$ cat src/rtl/fetch_stage.sv
// -----------------------------------------------------------------------------
// fetch_stage
//   Instruction-fetch stage sitting directly upstream of decode. Owns the
//   program counter, issues requests to instruction memory over a
//   request/response handshake that tolerates any latency (including a
//   response in the same cycle as the request), buffers one instruction for
//   decode behind a valid/ready handshake and applies control-flow redirects,
//   discarding any wrong-path response that is still in flight.
//
// Ports
//   clk, rst_n          single clock, asynchronous active-low reset
//   redirect_i          take branch/jump this cycle (PCSrc)
//   redirect_pc_i       redirect target (low two bits ignored)
//   imem_req_o          memory request, held until imem_rvalid_i
//   imem_addr_o         request address, stable while imem_req_o is high
//   imem_rvalid_i       memory response valid
//   imem_rdata_i        memory response instruction word
//   instr_valid_o       buffered instruction valid
//   instr_ready_i       decode accepts the buffered instruction
//   instr_o             buffered instruction
//   instr_pc_o          PC of instr_o
//   instr_pc_plus4_o    instr_pc_o + 4 (jal link value)
//   op_o/funct3_o/funct7_o  fixed fields sliced from instr_o
// -----------------------------------------------------------------------------
module fetch_stage #(
    parameter int unsigned            DATA_WIDTH = 32,
    parameter int unsigned            ADDR_WIDTH = 32,
    parameter logic [ADDR_WIDTH-1:0]  RESET_PC   = 32'h0000_0000
) (
    input  logic                  clk,
    input  logic                  rst_n,
    input  logic                  redirect_i,
    input  logic [ADDR_WIDTH-1:0] redirect_pc_i,
    output logic                  imem_req_o,
    output logic [ADDR_WIDTH-1:0] imem_addr_o,
    input  logic                  imem_rvalid_i,
    input  logic [DATA_WIDTH-1:0] imem_rdata_i,
    output logic                  instr_valid_o,
    input  logic                  instr_ready_i,
    output logic [DATA_WIDTH-1:0] instr_o,
    output logic [ADDR_WIDTH-1:0] instr_pc_o,
    output logic [ADDR_WIDTH-1:0] instr_pc_plus4_o,
    output logic [6:0]            op_o,
    output logic [2:0]            funct3_o,
    output logic [6:0]            funct7_o
);

    localparam logic [ADDR_WIDTH-1:0] PC_STEP = ADDR_WIDTH'(4);

    typedef enum logic [1:0] {
        ST_IDLE  = 2'd0,
        ST_FETCH = 2'd1,
        ST_HOLD  = 2'd2,
        ST_DRAIN = 2'd3
    } state_e;

    state_e                  state_r;
    logic [ADDR_WIDTH-1:0]   pc_r;
    logic [ADDR_WIDTH-1:0]   req_addr_r;
    logic                    valid_r;
    logic [DATA_WIDTH-1:0]   instr_r;
    logic [ADDR_WIDTH-1:0]   instr_pc_r;
    logic [ADDR_WIDTH-1:0]   instr_pc_plus4_r;

    logic [ADDR_WIDTH-1:0]   redirect_tgt_s;
    logic [ADDR_WIDTH-1:0]   pc_inc_s;
    logic [ADDR_WIDTH-1:0]   req_inc_s;
    logic                    req_s;
    logic [ADDR_WIDTH-1:0]   addr_s;

    // Redirect targets are word aligned; increments wrap modulo 2^ADDR_WIDTH.
    assign redirect_tgt_s = {redirect_pc_i[ADDR_WIDTH-1:2], 2'b00};
    assign pc_inc_s       = pc_r + PC_STEP;
    assign req_inc_s      = req_addr_r + PC_STEP;

    // Request generation. In HOLD the next request is launched in the same
    // cycle decode accepts, straight from pc, so a zero-latency memory keeps
    // one instruction per cycle flowing. A redirect suppresses that request.
    always_comb begin
        req_s  = 1'b0;
        addr_s = req_addr_r;
        case (state_r)
            ST_IDLE: begin
                req_s  = 1'b0;
                addr_s = req_addr_r;
            end
            ST_FETCH: begin
                req_s  = 1'b1;
                addr_s = req_addr_r;
            end
            ST_HOLD: begin
                req_s  = instr_ready_i & ~redirect_i;
                addr_s = pc_r;
            end
            ST_DRAIN: begin
                req_s  = 1'b1;
                addr_s = req_addr_r;
            end
            default: begin
                req_s  = 1'b0;
                addr_s = req_addr_r;
            end
        endcase
    end

    // Fetch FSM, program counter and instruction buffer.
    always_ff @(posedge clk or negedge rst_n) begin
        if (!rst_n) begin
            state_r          <= ST_IDLE;
            pc_r             <= RESET_PC;
            req_addr_r       <= RESET_PC;
            valid_r          <= 1'b0;
            instr_r          <= {DATA_WIDTH{1'b0}};
            instr_pc_r       <= {ADDR_WIDTH{1'b0}};
            instr_pc_plus4_r <= PC_STEP;
        end else begin
            case (state_r)
                ST_IDLE: begin
                    // Responses seen here belong to nothing and are ignored.
                    valid_r <= 1'b0;
                    state_r <= ST_FETCH;
                    if (redirect_i) begin
                        pc_r       <= redirect_tgt_s;
                        req_addr_r <= redirect_tgt_s;
                    end else begin
                        req_addr_r <= pc_r;
                    end
                end
                ST_FETCH: begin
                    if (redirect_i) begin
                        pc_r    <= redirect_tgt_s;
                        valid_r <= 1'b0;
                        if (imem_rvalid_i) begin
                            // Wrong-path data already returned: drop it and
                            // start the new request right away.
                            req_addr_r <= redirect_tgt_s;
                        end else begin
                            // Request must stay up until its response arrives.
                            state_r <= ST_DRAIN;
                        end
                    end else if (imem_rvalid_i) begin
                        instr_r          <= imem_rdata_i;
                        instr_pc_r       <= req_addr_r;
                        instr_pc_plus4_r <= req_inc_s;
                        pc_r             <= req_inc_s;
                        valid_r          <= 1'b1;
                        state_r          <= ST_HOLD;
                    end else begin
                        state_r <= ST_FETCH;
                    end
                end
                ST_HOLD: begin
                    if (redirect_i) begin
                        pc_r       <= redirect_tgt_s;
                        req_addr_r <= redirect_tgt_s;
                        valid_r    <= 1'b0;
                        state_r    <= ST_FETCH;
                    end else if (instr_ready_i) begin
                        if (imem_rvalid_i) begin
                            instr_r          <= imem_rdata_i;
                            instr_pc_r       <= pc_r;
                            instr_pc_plus4_r <= pc_inc_s;
                            pc_r             <= pc_inc_s;
                            req_addr_r       <= pc_inc_s;
                            valid_r          <= 1'b1;
                            state_r          <= ST_HOLD;
                        end else begin
                            // Request launched from pc stays up in FETCH.
                            valid_r    <= 1'b0;
                            req_addr_r <= pc_r;
                            state_r    <= ST_FETCH;
                        end
                    end else begin
                        state_r <= ST_HOLD;
                    end
                end
                ST_DRAIN: begin
                    if (redirect_i) begin
                        pc_r <= redirect_tgt_s;
                    end else begin
                        pc_r <= pc_r;
                    end
                    if (imem_rvalid_i) begin
                        // Stale response discarded; fetch the current pc.
                        req_addr_r <= redirect_i ? redirect_tgt_s : pc_r;
                        state_r    <= ST_FETCH;
                    end else begin
                        state_r <= ST_DRAIN;
                    end
                end
                default: begin
                    state_r <= ST_IDLE;
                    valid_r <= 1'b0;
                end
            endcase
        end
    end

    assign imem_req_o       = req_s;
    assign imem_addr_o      = addr_s;
    assign instr_valid_o    = valid_r;
    assign instr_o          = instr_r;
    assign instr_pc_o       = instr_pc_r;
    assign instr_pc_plus4_o = instr_pc_plus4_r;
    assign op_o             = instr_r[6:0];
    assign funct3_o         = instr_r[14:12];
    assign funct7_o         = instr_r[31:25];

endmodule
$ cat config.mk
export PLATFORM = ihp-sg13g2
export DESIGN_NAME = fetch_stage
export DESIGN_NICKNAME = d
export VERILOG_FILES = /design/src/rtl/fetch_stage.sv
export SDC_FILE = /design/constraint.sdc
export NUM_CORES = 1
export LEC_CHECK = 0
export BUFFER_PORTS_ARGS = -buffer_cell sg13g2_buf_4
export CELL_PAD_IN_SITES_DETAIL_PLACEMENT = 1
export CELL_PAD_IN_SITES_GLOBAL_PLACEMENT = 1
export CORE_ASPECT_RATIO = 2
export CORE_MARGIN = 30
export CORE_UTILIZATION = 44
export DETAILED_ROUTE_END_ITERATION = 8
export GPL_ROUTABILITY_DRIVEN = 0
export PLACE_DENSITY_LB_ADDON = 0.1
export SYNTH_ARGS = -nofsm -noshare
export SYNTH_HDL_FRONTEND = slang
export SYNTH_SLANG_ARGS = --single-unit
$ cat constraint.sdc
create_clock -name clk -period 1.7 [get_ports clk]
set_input_delay 0.17 -clock clk [delete_from_list [all_inputs] [get_ports clk]]
set_output_delay 0.17 -clock clk [all_outputs]
set_load 0.1 [all_outputs]
# After elaboration in Yosys (flattened, before gate mapping)

Index checks and enable logic that the tools add are counted.

Output and inout port bits: 147
Bits in registers: 163
Bits of input ports: 69

Multiplexer cells: 42
Equality and inequality tests: 13
Reductions and logical operators: 11
Bitwise gates (word level): 2
$add $sub $neg: 2

Operators with widths:

| operator                                            | count |
|---|---|
| two-way mux 32 bit                                  | 22 |
| one-hot mux 32 bit (2 select lines)                 | 4 |
| one-hot mux 32 bit (4 select lines)                 | 1 |
| one-hot mux 32 bit (3 select lines)                 | 1 |
| adder 32 x 3 -> 32 bit, second input constant       | 2 |
| inequality test 2 bit, second input constant        | 7 |
| two-way mux 2 bit                                   | 6 |
| inequality test 3 bit, second input constant        | 3 |
| one-hot mux 2 bit (4 select lines)                  | 1 |
| AND reduction 4 bit                                 | 2 |
| one-hot mux 1 bit (3 select lines)                  | 2 |
| AND reduction 6 bit                                 | 1 |
| two-way mux 1 bit                                   | 5 |
| equality test 2 bit, second input constant          | 2 |
| OR reduction 2 bit                                  | 2 |
| AND reduction 3 bit                                 | 1 |
| nonzero test 3 bit                                  | 1 |
| OR reduction 3 bit                                  | 1 |
| equality test 2 x 1 -> 1 bit, second input constant | 1 |
| zero test 2 bit                                     | 1 |
| AND reduction 2 bit                                 | 1 |
| nonzero test 2 bit                                  | 1 |
| AND 1 bit                                           | 1 |
| inverter 1 bit                                      | 1 |

# Depth between registers and ports, before layout

Gate-level depths: netlist (run 1).

Depth in word-level cells: 5
Gate-level depth with buffers: 10
Mapped depth without buffers: 6

# Worst setup path after synthesis (run 1)

Ideal clock, no wire load.

Path type: register -> register
From: reg state_r[0]
To: reg instr_pc_r[0], in the netlist instr_pc_o[0]
Path slack: -0.155 ns
Arrival time: 1.725 ns
Stages on the path, launching flop included: 8
Cells stage by stage: dfrbpq_1 buf_2 buf_2 nor2b_1 buf_2 buf_1 o21ai_1 mux2_1

Word-level cells in the longest chain between the ends: 3
Elaborated cells between the ends (all ways): 10
Those cells by class: eq/ne: 7; mux: 1; reduce/logical: 2

RTL lines:

| item                                                                                | RTL line | RTL |
|---|---|---|
| start: declaration                                                                  | 57       | `state_e state_r;` |
| start signal: assignment                                                            | 109      | `state_r <= ST_IDLE;` |
| start signal: assignment                                                            | 121      | `state_r <= ST_FETCH;` |
| start signal: assignment                                                            | 139      | `state_r <= ST_DRAIN;` |
| equality test 2 x 1 -> 1 bit / equality test 2 bit (equally long branches)          | 117      | `case (state_r)` |
| inequality test 2 bit (no source line) / nonzero test 2 bit (equally long branches) | --       |  |
| AND reduction 6 bit (no source line)                                                | --       |  |
| end signal: assignment                                                              | 114      | `instr_pc_r <= {ADDR_WIDTH{1'b0}};` |
| end signal: assignment                                                              | 143      | `instr_pc_r <= req_addr_r;` |
| end signal: assignment                                                              | 161      | `instr_pc_r <= pc_r;` |
| end: declaration                                                                    | 62       | `logic [ADDR_WIDTH-1:0] instr_pc_r;` |

Parallel ways exist; a longest one is shown, timed or not.
A chain may end at the register's enable or synchronous reset.

# Final worst setup path (run 1)

From: reg pc_r[2]
To: reg req_addr_r[28]

Word-level cells in the longest chain between the ends: 5

RTL lines:

| item                                | RTL line | RTL |
|---|---|---|
| start: declaration                  | 58       | `logic [ADDR_WIDTH-1:0] pc_r;` |
| start signal: assignment            | 123      | `pc_r <= redirect_tgt_s;` |
| start signal: assignment            | 131      | `pc_r <= redirect_tgt_s;` |
| start signal: assignment            | 145      | `pc_r <= req_inc_s;` |
| adder 32 x 3 -> 32 bit              | 73       | `assign pc_inc_s = pc_r + PC_STEP;` |
| two-way mux 32 bit (3 in series)    | --       |  |
| one-hot mux 32 bit (4 select lines) | 117      |  |
| end signal: assignment              | 124      | `req_addr_r <= redirect_tgt_s;` |
| end signal: assignment              | 126      | `req_addr_r <= pc_r;` |
| end signal: assignment              | 136      | `req_addr_r <= redirect_tgt_s;` |
| end: declaration                    | 59       | `logic [ADDR_WIDTH-1:0] req_addr_r;` |

Every way passes these cells. The select of a mux whose other input is x is not followed.

==> metrics.md, run 1 <==
| Metric | Value |
|---|---|
| Status | finished with violations |
| Violated checks | fanout limit |
| Final #Nets | 1,558 |
| Clock sinks | 161 |
| Final ANT Viol Nets | 0 |
| Crit. End Element | register |
| Syn_nets | 1,190 |
| Via Count | 10,200 |
| Footprint of the multi-input gates | 0.00835 sq mm |
| Clock Skew | 0.0112 ns |
| Cts bufs inserted | 49 |
| Clock tree root driver cell | buf_16 |
| Ant. Diodes | 0 |
| Total Power | 23,300 uW |
| Worst vdd ir | 21.0 mV |
| Logic pwr share | 0.422 |
| Largest cells by area after synthesis | dfrbpq_1 44%, mux2_1 8.9%, o21ai_1 5.8% |
| Initial Util | 0.443 |
| Ys flop type | dfrbpq_1 |
| Synth cell count leaders | 161 x dfrbpq_1, 113 x o21ai_1, 98 x nand2_1, 96 x buf_1, 87 x mux2_1 |
| Skew-Pair Late Insertion Delay | 0.30 ns |
| Largest net degree at the start of global routing | 17 |
| CTS tree | done |
| Die area | 0.0697 sq mm |
| Number of remaining DRC errors | 0 |
| Hold Fails Final Rpt | 0 |
| Clock Path Buffers | 3 |
| Fraction of layout instances using a drive strength above 1 | 0.233 |
| H-tree Lvls | 5 |
| Chip width | 202 microns |
| Wire length on Metal2 | 30.2 mm |
| Worst Max-Slew Pin Slew | 0.385 ns |
| Number of iterations in the first detailed-routing pass | 5 |
| Area fraction of the dominant cell type after synthesis | 0.443 |
| Grt Metal2 use | 0.292 |
| Yosys warns | 1 |
| First-pass GRT wire length | 82.3 mm |
| Leakage | 1.07 uW |
| DR iter-0 viols | 790 |
| FP Rows | 75 |
| Setup TNS Final | 0 ns |
| Area grow syn2layout | 35.2% |
| Post-route worst setup slack | 0.0744 ns |
| Critical Path AT | 1.79 ns |
| Die height | 345 microns |
| Hold WC Path Type | in -> reg |
| Sequential share of power | 0.332 |
| Fillers | 2,610 |
| Metal3 WL | 22.3 mm |
| Slew Viols, Final | 0 |
| Final Hold Slack | 0.0670 ns |
| Port bufs | 213 |
| Dpl cell area | 0.0216 sq mm |
| Clock transition at path regs | 0.02 ns |
| Max-fanout violation count | 1 |
| Distinct cells, synth | 32 |
| CP Max Fanout | 5 |
| Max cap viols | 0 |
| Yosys reg bits | 161 |
| Power Density | 965 mW/mm^2 |
| Clock power frac | 0.246 |
| Required time worst endpoint | 1.87 ns |
| Vias in the first global route | 10,100 |
| Sw frac | 0.397 |
| Fmax | 0.615 GHz |
| Metal3 Resource Use GR | 0.146 |
| Initial antenna violation count | 0 |
| Area of the mapped netlist | 0.0178 sq mm |
| Total Wirelength | 57.0 mm |
| Psw | 9230 uW |
| Metal4 usage | 0.0104 |
| Setup WS pre-CTS | 0.0540 ns |
| Largest area contributor in the netlist | dfrbpq_1 |
| Detail Placement HPWL | 46.0 mm |
| N_taps | 0 |
| Vias per cell | 6.85 |
| Flip-flop and latch area | 0.00789 sq mm |
| CORE AREA | 0.0403 sq mm |
| Total grt overflow | 0 |
| Critical path launch point type | register |
| Fin crit share | 0.956 |
| # IOs | 216 |
| Post-synthesis average cell area | 15.9 sq um |
| Post-synthesis sequential area ratio | 0.443 |
| CP Class | reg -> reg |
| Fin area | 0.0241 sq mm |
| RSZ-0062 raised after global routing | no |
| Busiest metal layer after global routing | Metal2 |
| Post-route minimum period | 1.63 ns |
| WL Metal4 | 4.35 mm |
| Mapped Cells | 1,121 |
| Relative slew slack | 0.846 |
| Most frequent cell after synthesis | dfrbpq_1 |
| DR WL/cell | 38.3 microns |
| Total internal power | 14,000 uW |
| Gr usage total | 0.107 |
| Final setup vio count | 0 |
repair_timing:
| action | 4_1_cts | 5_1_grt |
|---|---|---|
| setup endpoints to repair | 26 | 28 |
| hold buffers | 0 | 0 |
| setup buffers | 7 | 3 |
| pin swaps | 3 | 4 |
| gates resized for setup | 19 | 12 |
registers in the layout (all words and copies together) (netlist names):
name              cells
instr_pc_plus4_o     30
instr_pc_o           32
instr_o              32
req_addr_r           32
pc_r                 32
instr_valid_o         1
state_r               2
worst paths after layout:
path	startpoint	end	slack, ns	depth (start not counted)
hold / removal	imem_rdata_i[12]	instr_o[12]	0.07	2
setup / recovery	pc_r[2]	req_addr_r[28]	0.07	8
min in group asynchronous	rst_n	req_addr_r[24]	0.27	2
max in group asynchronous	rst_n	req_addr_r[16]	0.98	3
hold reg to reg	instr_pc_plus4_o[24]	instr_pc_plus4_o[24]	0.29	2
setup reg to reg	pc_r[2]	req_addr_r[28]	0.07	8
power by group through the flow:
stage | combinational (uW) | clock, uW | sequential [uW]
after floorplan | 3980 | 0 | 10600
after global placement | 9610 | 0 | 7690
after detailed placement | 9700 | 0 | 7730
after CTS | 9860 | 5770 | 7730
after global routing | 10300 | 5930 | 7860
final | 9810 | 5720 | 7730
kinds of logic after synthesis:
| family | count (synthesis) | synth area share |
|---|---|---|
| AND/OR/NAND/NOR | 348 | 0.177 |
| AO/OA/AOI/OAI | 278 | 0.156 |
| buffers and inverters | 190 | 0.0896 |
| flip-flops | 161 | 0.443 |
| multiplexers | 87 | 0.0886 |
| XOR/XNOR | 57 | 0.0464 |
critical path: stages (launching register included):
cell      delay, ns
dfrbpq_1       0.24
nand3_1        0.16
buf_1          0.14
nor4_2         0.17
nand4_1        0.22
buf_2          0.15
xnor2_1        0.12
a221oi_1       0.19
a21oi_1        0.10
cells in the final DEF (no fill, tap or decap), types with 41 or more instances in the layout:
master	Yosys	layout
buf_16	1	49
buf_2	26	45
buf_1	96	172
o21ai_1	113	113
mux2_1	87	86
inv_1	50	51
nor2_1	60	60
a22oi_1	52	52
xnor2_1	45	45
nand2_1	98	98
buf_4	6	216
dfrbpq_1	161	158
a21oi_1	77	77
nand3_1	41	41
area by class of cell:
type | instances | area share
clock buffers | 49 | 0.0922
clock inverters | 1 | 0.000226
inverters | 50 | 0.0113
multi-input cells | 770 | 0.347
flip-flops and latches | 161 | 0.327
repair buffers | 457 | 0.222
stage by stage:
stage,util,std cells
finish,0.598,1488
global route,0.598,1488
CTS,0.596,1485
detailed placement,0.537,1428
global placement,0.537,1428
floorplan,-,1121
per-layer routing:
layer | vias to the layer above | share of wire
Metal4 | 4 | 0.076
Metal5 | - | 0.0011
Metal3 | 475 | 0.39
Metal1 | 4786 | -
Metal2 | 4921 | 0.53
(Power assumes the default switching activity.)
==> inputs of run 2 (changes only) <==
SETUP_SLACK_MARGIN = 0.2   (was default)
TNS_END_PERCENT = 20   (was default)
==> run 2 against run 1 <==
Compared with the run above:
- the flow still finishes with violations (fanout limit)
- clock skew rose by 0.0012 ns
- die area unchanged
- first-iteration DRC count is 7.0% lower
- register-to-register slack lost 0.04 ns
- largest cell class unchanged
- worst hold slack better by 0.0019 ns
- global-route usage grew 0.17 points
- cell area up 2.7%
- fmax fell by 2.4%
==> metrics.md, run 2 (synthesis results as in run 1) <==
| Metric | Value |
|---|---|
| Status | finished with violations |
| Violated checks | fanout limit |
| Final setup vio count | 0 (unchanged) |
| Commonest non-fill, non-tap cell in the layout | buf_4 |
| Relative slew slack | 0.847 (about the same) |
| Critical path launch point type | register |
| N_taps | 0 (unchanged) |
| Clock Path Buffers | 3 (unchanged) |
| Detail Placement HPWL | 45.6 mm (-0.67%) |
| Sw frac | 0.397 (about the same) |
| Hold Fails Final Rpt | 0 (unchanged) |
| Final ANT Viol Nets | 0 (unchanged) |
| Fillers | 2,607 (-0.11%) |
| Post-route minimum period | 1.67 ns (+0.0404 ns) |
| Gr usage total | 0.109 (+0.00173) |
| Vias in the first global route | 10,200 (+0.99%) |
| DR WL/cell | 38.3 microns (about the same) |
| H-tree Lvls | 5 (unchanged) |
| Clock sinks | 161 (unchanged) |
| Psw | 9340 uW (+1.2%) |
| CP Class | reg -> reg |
| Initial antenna violation count | 0 (unchanged) |
| Via Count | 10,400 (+1.7%) |
| Fmax | 0.600 GHz (-2.4%) |
| RR Startpoint | pc_r[4] |
| Total Wirelength | 58.4 mm (+2.6%) |
| Final std cells w/o fill | 1,526 (+2.6%) |
| Slew Viols, Final | 0 (unchanged) |
| FP Rows | 75 (unchanged) |
| Cts bufs inserted | 49 (unchanged) |
| RSZ-0062 raised after global routing | yes |
| Commonest cells after routing, fill and taps aside | 212 x buf_4, 199 x buf_1, 150 x dfrbpq_1 |
| CTS tree | done |
| Crit path from | pc_r[4] |
| Ant. Diodes | 0 (unchanged) |
| Footprint of the multi-input gates | 0.00842 sq mm (+0.83%) |
| Max cap viols | 0 (unchanged) |
| CORE AREA | 0.0403 sq mm (unchanged) |
| Flip-flop and latch area | 0.00791 sq mm (+0.18%) |
| Sequential share of power | 0.329 (-0.003) |
| Worst Max-Slew Pin Slew | 0.383 ns (-0.00194 ns) |
| Required time worst endpoint | 1.86 ns (about the same) |
| Total Power | 23,500 uW (+1.1%) |
| Clock power frac | 0.245 (about the same) |
| Die height | 345 microns (unchanged) |
| Critical hold path startpoint | imem_rdata_i[27] |
| Final core utilization | 0.614 (+0.0159) |
| Power Density | 951 mW/mm^2 (-1.5%) |
| Clock Skew | 0.0123 ns (+0.00115 ns) |
| Leakage | 1.03 uW (-3.7%) |
| Number of remaining DRC errors | 0 (unchanged) |
| Chip width | 202 microns (unchanged) |
| Initial Util | 0.443 (unchanged) |
| Area grow syn2layout | 38.8% |
| Skew-Pair Late Insertion Delay | 0.30 ns (about the same) |
| Dpl cells | 1,424 (-0.28%) |
| First-pass GRT wire length | 83.4 mm (+1.3%) |
| Die area | 0.0697 sq mm (unchanged) |
| Crit. End Element | register |
| Total internal power | 14,200 uW (+1.1%) |
| # IOs | 216 (unchanged) |
| Vias per cell | 6.79 (-0.81%) |
| Logic pwr share | 0.426 (+0.004) |
| CP Max Fanout | 5 (unchanged) |
| Hold WC Path Type | in -> reg |
| Clock tree root driver cell | buf_16 |
| Port bufs | 213 (unchanged) |
| Critical Path AT | 1.83 ns (+0.04 ns) |
| Clock transition at path regs | 0.02 ns (about the same) |
| Hold Buf Count CTS | 0 (unchanged) |
| Number of iterations in the first detailed-routing pass | 5 (unchanged) |
| Max-fanout violation count | 1 (unchanged) |
| DR iter-0 viols | 735 (-7.0%) |
| Fraction of layout instances using a drive strength above 1 | 0.250 (+0.0171) |
| Worst vdd ir | 12.0 mV (-43%) |
| Final #Nets | 1,596 (+2.4%) |
| Setup TNS Final | 0 ns (unchanged) |
| Largest net degree at the start of global routing | 17 (unchanged) |
| Fin crit share | 0.980 (+0.0238) |
| Total grt overflow | 0 (unchanged) |
run 2: path summary, 6_finish.rpt:
path	to	slack (ns)	cells past startpoint
worst max register to register	req_addr_r[28]	0.03	9
max in group asynchronous	req_addr_r[14]	1.01	3
worst min register to register	instr_pc_plus4_o[11]	0.29	2
min in group asynchronous	instr_pc_o[1]	0.28	2
worst min-delay path	instr_o[27]	0.07	2
worst max-delay path	req_addr_r[28]	0.03	9
run 2: critical path, stage by stage, from the launching register on:
cell and delay, ns:
dfrbpq_2 0.21, nand3_1 0.13, buf_1 0.11, buf_8 0.08, nor4_2 0.11, nand4_1 0.31
buf_2 0.16, xnor2_1 0.11, a221oi_1 0.21, a21oi_1 0.10
run 2: timing repair:
| action | 4_1_cts | 5_1_grt |
|---|---|---|
| pin swaps | 11 | 26 |
| endpoints found under the setup margin | 88 | 112 |
| setup buffers | 33 | 19 |
| gates resized for setup | 69 | 41 |
run 2: power groups by stage:
stage | clock network, uW | logic, uW | registers [uW]
5_1_grt | 5940 | 10500 | 7870
3_3_place_gp | 0 | 9560 | 7690
2_1_floorplan | 0 | 4000 | 10600
3_5_place_dp | 0 | 9650 | 7730
6_report | 5750 | 10000 | 7750
4_1_cts | 5770 | 10000 | 7750
run 2: layout make-up:
class	instances	share of cell area
Clock inverter	1	0.000220
Multi-Input combinational cell	770	0.340
Inverter	50	0.0110
Sequential cell	161	0.320
Timing Repair Buffer	495	0.239
Clock buffer	49	0.0898
run 2: per-layer routing:
| layer | routed length (microns) | part of all wire | global-route usage | vias to the layer above |
|---|---|---|---|---|
| Metal5 | 44 | 0.00075 | 0 | - |
| Metal4 | 5310 | 0.091 | 0.0116 | 6 |
| Metal3 | 22500 | 0.39 | 0.146 | 488 |
| Metal2 | 30600 | 0.52 | 0.299 | 4990 |
| Metal1 | - | - | - | 4878 |
run 2: through the flow:
| stage | area [sq um] | worst slack, ns | hold WS [ns] |
|---|---|---|---|
| 6_report | 24700 | 0.0340 | 0.0689 |
| 5_1_grt | 24700 | -0.0345 | 0.0260 |
| 4_1_cts | 24400 | 0.163 | 0.0325 |
| 3_5_place_dp | 21400 | 0.0695 | 0.286 |
| 3_3_place_gp | 21400 | 0.102 | 0.278 |
| 2_1_floorplan | 18000 | 0.0164 | 0.267 |
==> inputs of run 3 (changes only) <==
clock period = 1.69 ns   (was 1.7 ns; I/O delays follow)
==> run 3 against run 2 <==
Compared with the run above:
- utilization rose by 0.36 points
- largest cell class unchanged
- clock power barely moved
- via count rose by 0.44%
- register-to-register slack improved by 0.07 ns
- final cell count rose by 0.92%
- critical endpoint is now instr_pc_plus4_o[26]
- clock-buffer cell count did not move
- worst hold slack got worse by 0.0019 ns
- sequential share of layout area fell by 0.18 points
- setup slack improved by 0.074 ns
- clock skew rose by 0.0021 ns
- routed wire length rose by 2.7%
- flip-flop and latch count did not move
- the flow still finishes with violations (fanout limit)
==> metrics.md, run 3 (synthesis results as in run 1) <==
| Metric | Value |
|---|---|
| Status | finished with violations |
| Violated checks | fanout limit |
| Post-route minimum period | 1.58 ns (-0.0841 ns) |
| Reg2reg setup slack | 0.11 ns (+0.07 ns) |
| Clock sinks | 161 (unchanged) |
| Slew Viols, Final | 0 (unchanged) |
| Via Count | 10,400 (+0.44%) |
| Largest net degree at the start of global routing | 17 (unchanged) |
| Setup TNS Final | 0 ns (unchanged) |
| First-pass GRT wire length | 84.3 mm (+1.1%) |
| Hold WC Path Type | in -> reg |
| Total Power | 23,800 uW (+0.99%) |
| Die area | 0.0697 sq mm (unchanged) |
| H-tree Lvls | 5 (unchanged) |
| CP endpoint | instr_pc_plus4_o[26] |
| Area grow syn2layout | 39.6% |
| Worst Max-Slew Pin Slew | 0.330 ns (-0.0530 ns) |
| Crit. End Element | register |
| Final ANT Viol Nets | 0 (unchanged) |
| DR WL/cell | 38.9 microns (+1.7%) |
| Critical hold path startpoint | imem_rdata_i[30] |
| Detail Placement HPWL | 45.6 mm (about the same) |
| Ant. Diodes | 0 (unchanged) |
| Number of iterations in the first detailed-routing pass | 4 (-1) |
| Worst vdd ir | 8.86 mV (-26%) |
| Fin crit share | 0.936 (-0.0440) |
| Vias per cell | 6.76 (-0.47%) |
| Vias in the first global route | 10,200 (-0.059%) |
| Skew-Pair Late Insertion Delay | 0.30 ns (about the same) |
| Worst reg2reg path depth | 9 (unchanged) |
| Fmax | 0.632 GHz (+5.3%) |
| Worst Hold Path Cells | 2 (unchanged) |
| Clock transition at path regs | 0.02 ns (about the same) |
| Final #Nets | 1,610 (+0.88%) |
| CP Max Fanout | 6 (+1) |
| Gr usage total | 0.110 (+0.00102) |
| Max cap viols | 0 (unchanged) |
| CORE AREA | 0.0403 sq mm (unchanged) |
| Die height | 345 microns (unchanged) |
| Relative slew slack | 0.868 (+0.0212) |
| Commonest non-fill, non-tap cell in the layout | buf_4 |
| Total grt overflow | 0 (unchanged) |
| Metal3 WL | 22.6 mm (+0.29%) |
| Crit path from | req_addr_r[9] |
| Post-route worst setup slack | 0.108 ns (+0.0741 ns) |
| Power Density | 955 mW/mm^2 (+0.41%) |
| Cts bufs inserted | 49 (unchanged) |
| Total Wirelength | 60.0 mm (+2.7%) |
| Initial antenna violation count | 0 (unchanged) |
| FP Rows | 75 (unchanged) |
| RSZ-0062 raised after global routing | yes |
| Max-fanout violation count | 1 (unchanged) |
| Critical path launch point type | register |
| Wire length on Metal2 | 32.9 mm (+7.7%) |
| Clock Skew | 0.0144 ns (+0.00208 ns) |
| RR Startpoint | req_addr_r[9] |
| R2R Path End | instr_pc_plus4_o[26] |
| Clock tree root driver cell | buf_16 |
| Number of remaining DRC errors | 0 (unchanged) |
| Chip width | 202 microns (unchanged) |
| Critical Path AT | 1.74 ns (-0.09 ns) |
| Required time worst endpoint | 1.85 ns (about the same) |
| WL Metal4 | 4.50 mm (-15%) |
| Clock Path Buffers | 3 (unchanged) |
| Final Hold Slack | 0.0670 ns (-0.00190 ns) |
| N_taps | 0 (unchanged) |
| DR iter-0 viols | 696 (-5.3%) |
| CTS tree | done |
| Initial Util | 0.443 (unchanged) |
| Leakage | 1.03 uW (about the same) |
| Final setup vio count | 0 (unchanged) |
| CP Class | reg -> reg |
| Highest Signal Layer | Metal4 |
| Hold Fails Final Rpt | 0 (unchanged) |
| Commonest cells after routing, fill and taps aside | 208 x buf_4, 205 x buf_1, 149 x dfrbpq_1 |
| # IOs | 216 (unchanged) |
| Setup WS pre-CTS | 0.0152 ns (-0.0544 ns) |
| Fraction of layout instances using a drive strength above 1 | 0.247 (-0.00292) |
| Port bufs | 213 (unchanged) |
-- run 3: cell count changes in the layout (fill, tap and decap cells not counted), moves of 3 or more --
cell,change
buf_1,+6
dlygate4sd3_1,+12
buf_4,-4
buf_2,-3
buf_16,-4
buf_8,+7
-- run 3: worst min-delay path by stage --
stage	to	slack (ns)
floorplan	instr_o[0]	0.27
global placement	instr_pc_plus4_o[3]	0.28
detailed placement	instr_pc_plus4_o[16]	0.28
CTS	instr_o[16]	0.03
global route	instr_o[30]	0.02
finish	instr_o[30]	0.07
-- run 3: final cells by class --
type,count,area (sq um)
clock buffer,49,2220
clock inverter,1,5.44
fill,2580,15400
inverter,50,272
multi-input combinational,770,8420
sequential,161,7910
timing repair buffer,509,6050
-- run 3: timing repair --
item                                   in CTS  in global routing
setup buffers                              35                 35
pin swaps                                  19                 23
hold buffers                                0                 12
gates resized for setup                    66                 35
setup endpoints to repair                 155                110
endpoints found under the hold margin       0                 12
-- run 3: per-layer routing --
metal | global-route usage | vias up
Metal5 | 0 | -
Metal4 | 0.0109 | 0
Metal3 | 0.145 | 448
Metal1 | - | 4900
Metal2 | 0.305 | 5060
-- run 3: worst max-delay path: stages, from the launching register on --
cell	delay [ns]
dfrbpq_1	0.22
and4_2	0.24
and4_2	0.26
buf_2	0.11
buf_8	0.07
nand4_1	0.13
xnor2_1	0.16
buf_1	0.09
a22oi_1	0.09
o21ai_1	0.07
-- run 3: where the power goes --
part | switching (uW) | internal, uW
combinational | 7150 | 3030
clock | 1570 | 4200
sequential | 749 | 7070
total | 9470 | 14300
-- run 3: through the flow --
step | utilization | cell area [sq um] | cells
after floorplan | - | 18000 | 1121
after global placement | 0.531 | 21400 | 1408
after detailed placement | 0.531 | 21400 | 1408
after CTS | 0.601 | 24200 | 1493
after global routing | 0.618 | 24900 | 1540
final | 0.618 | 24900 | 1540
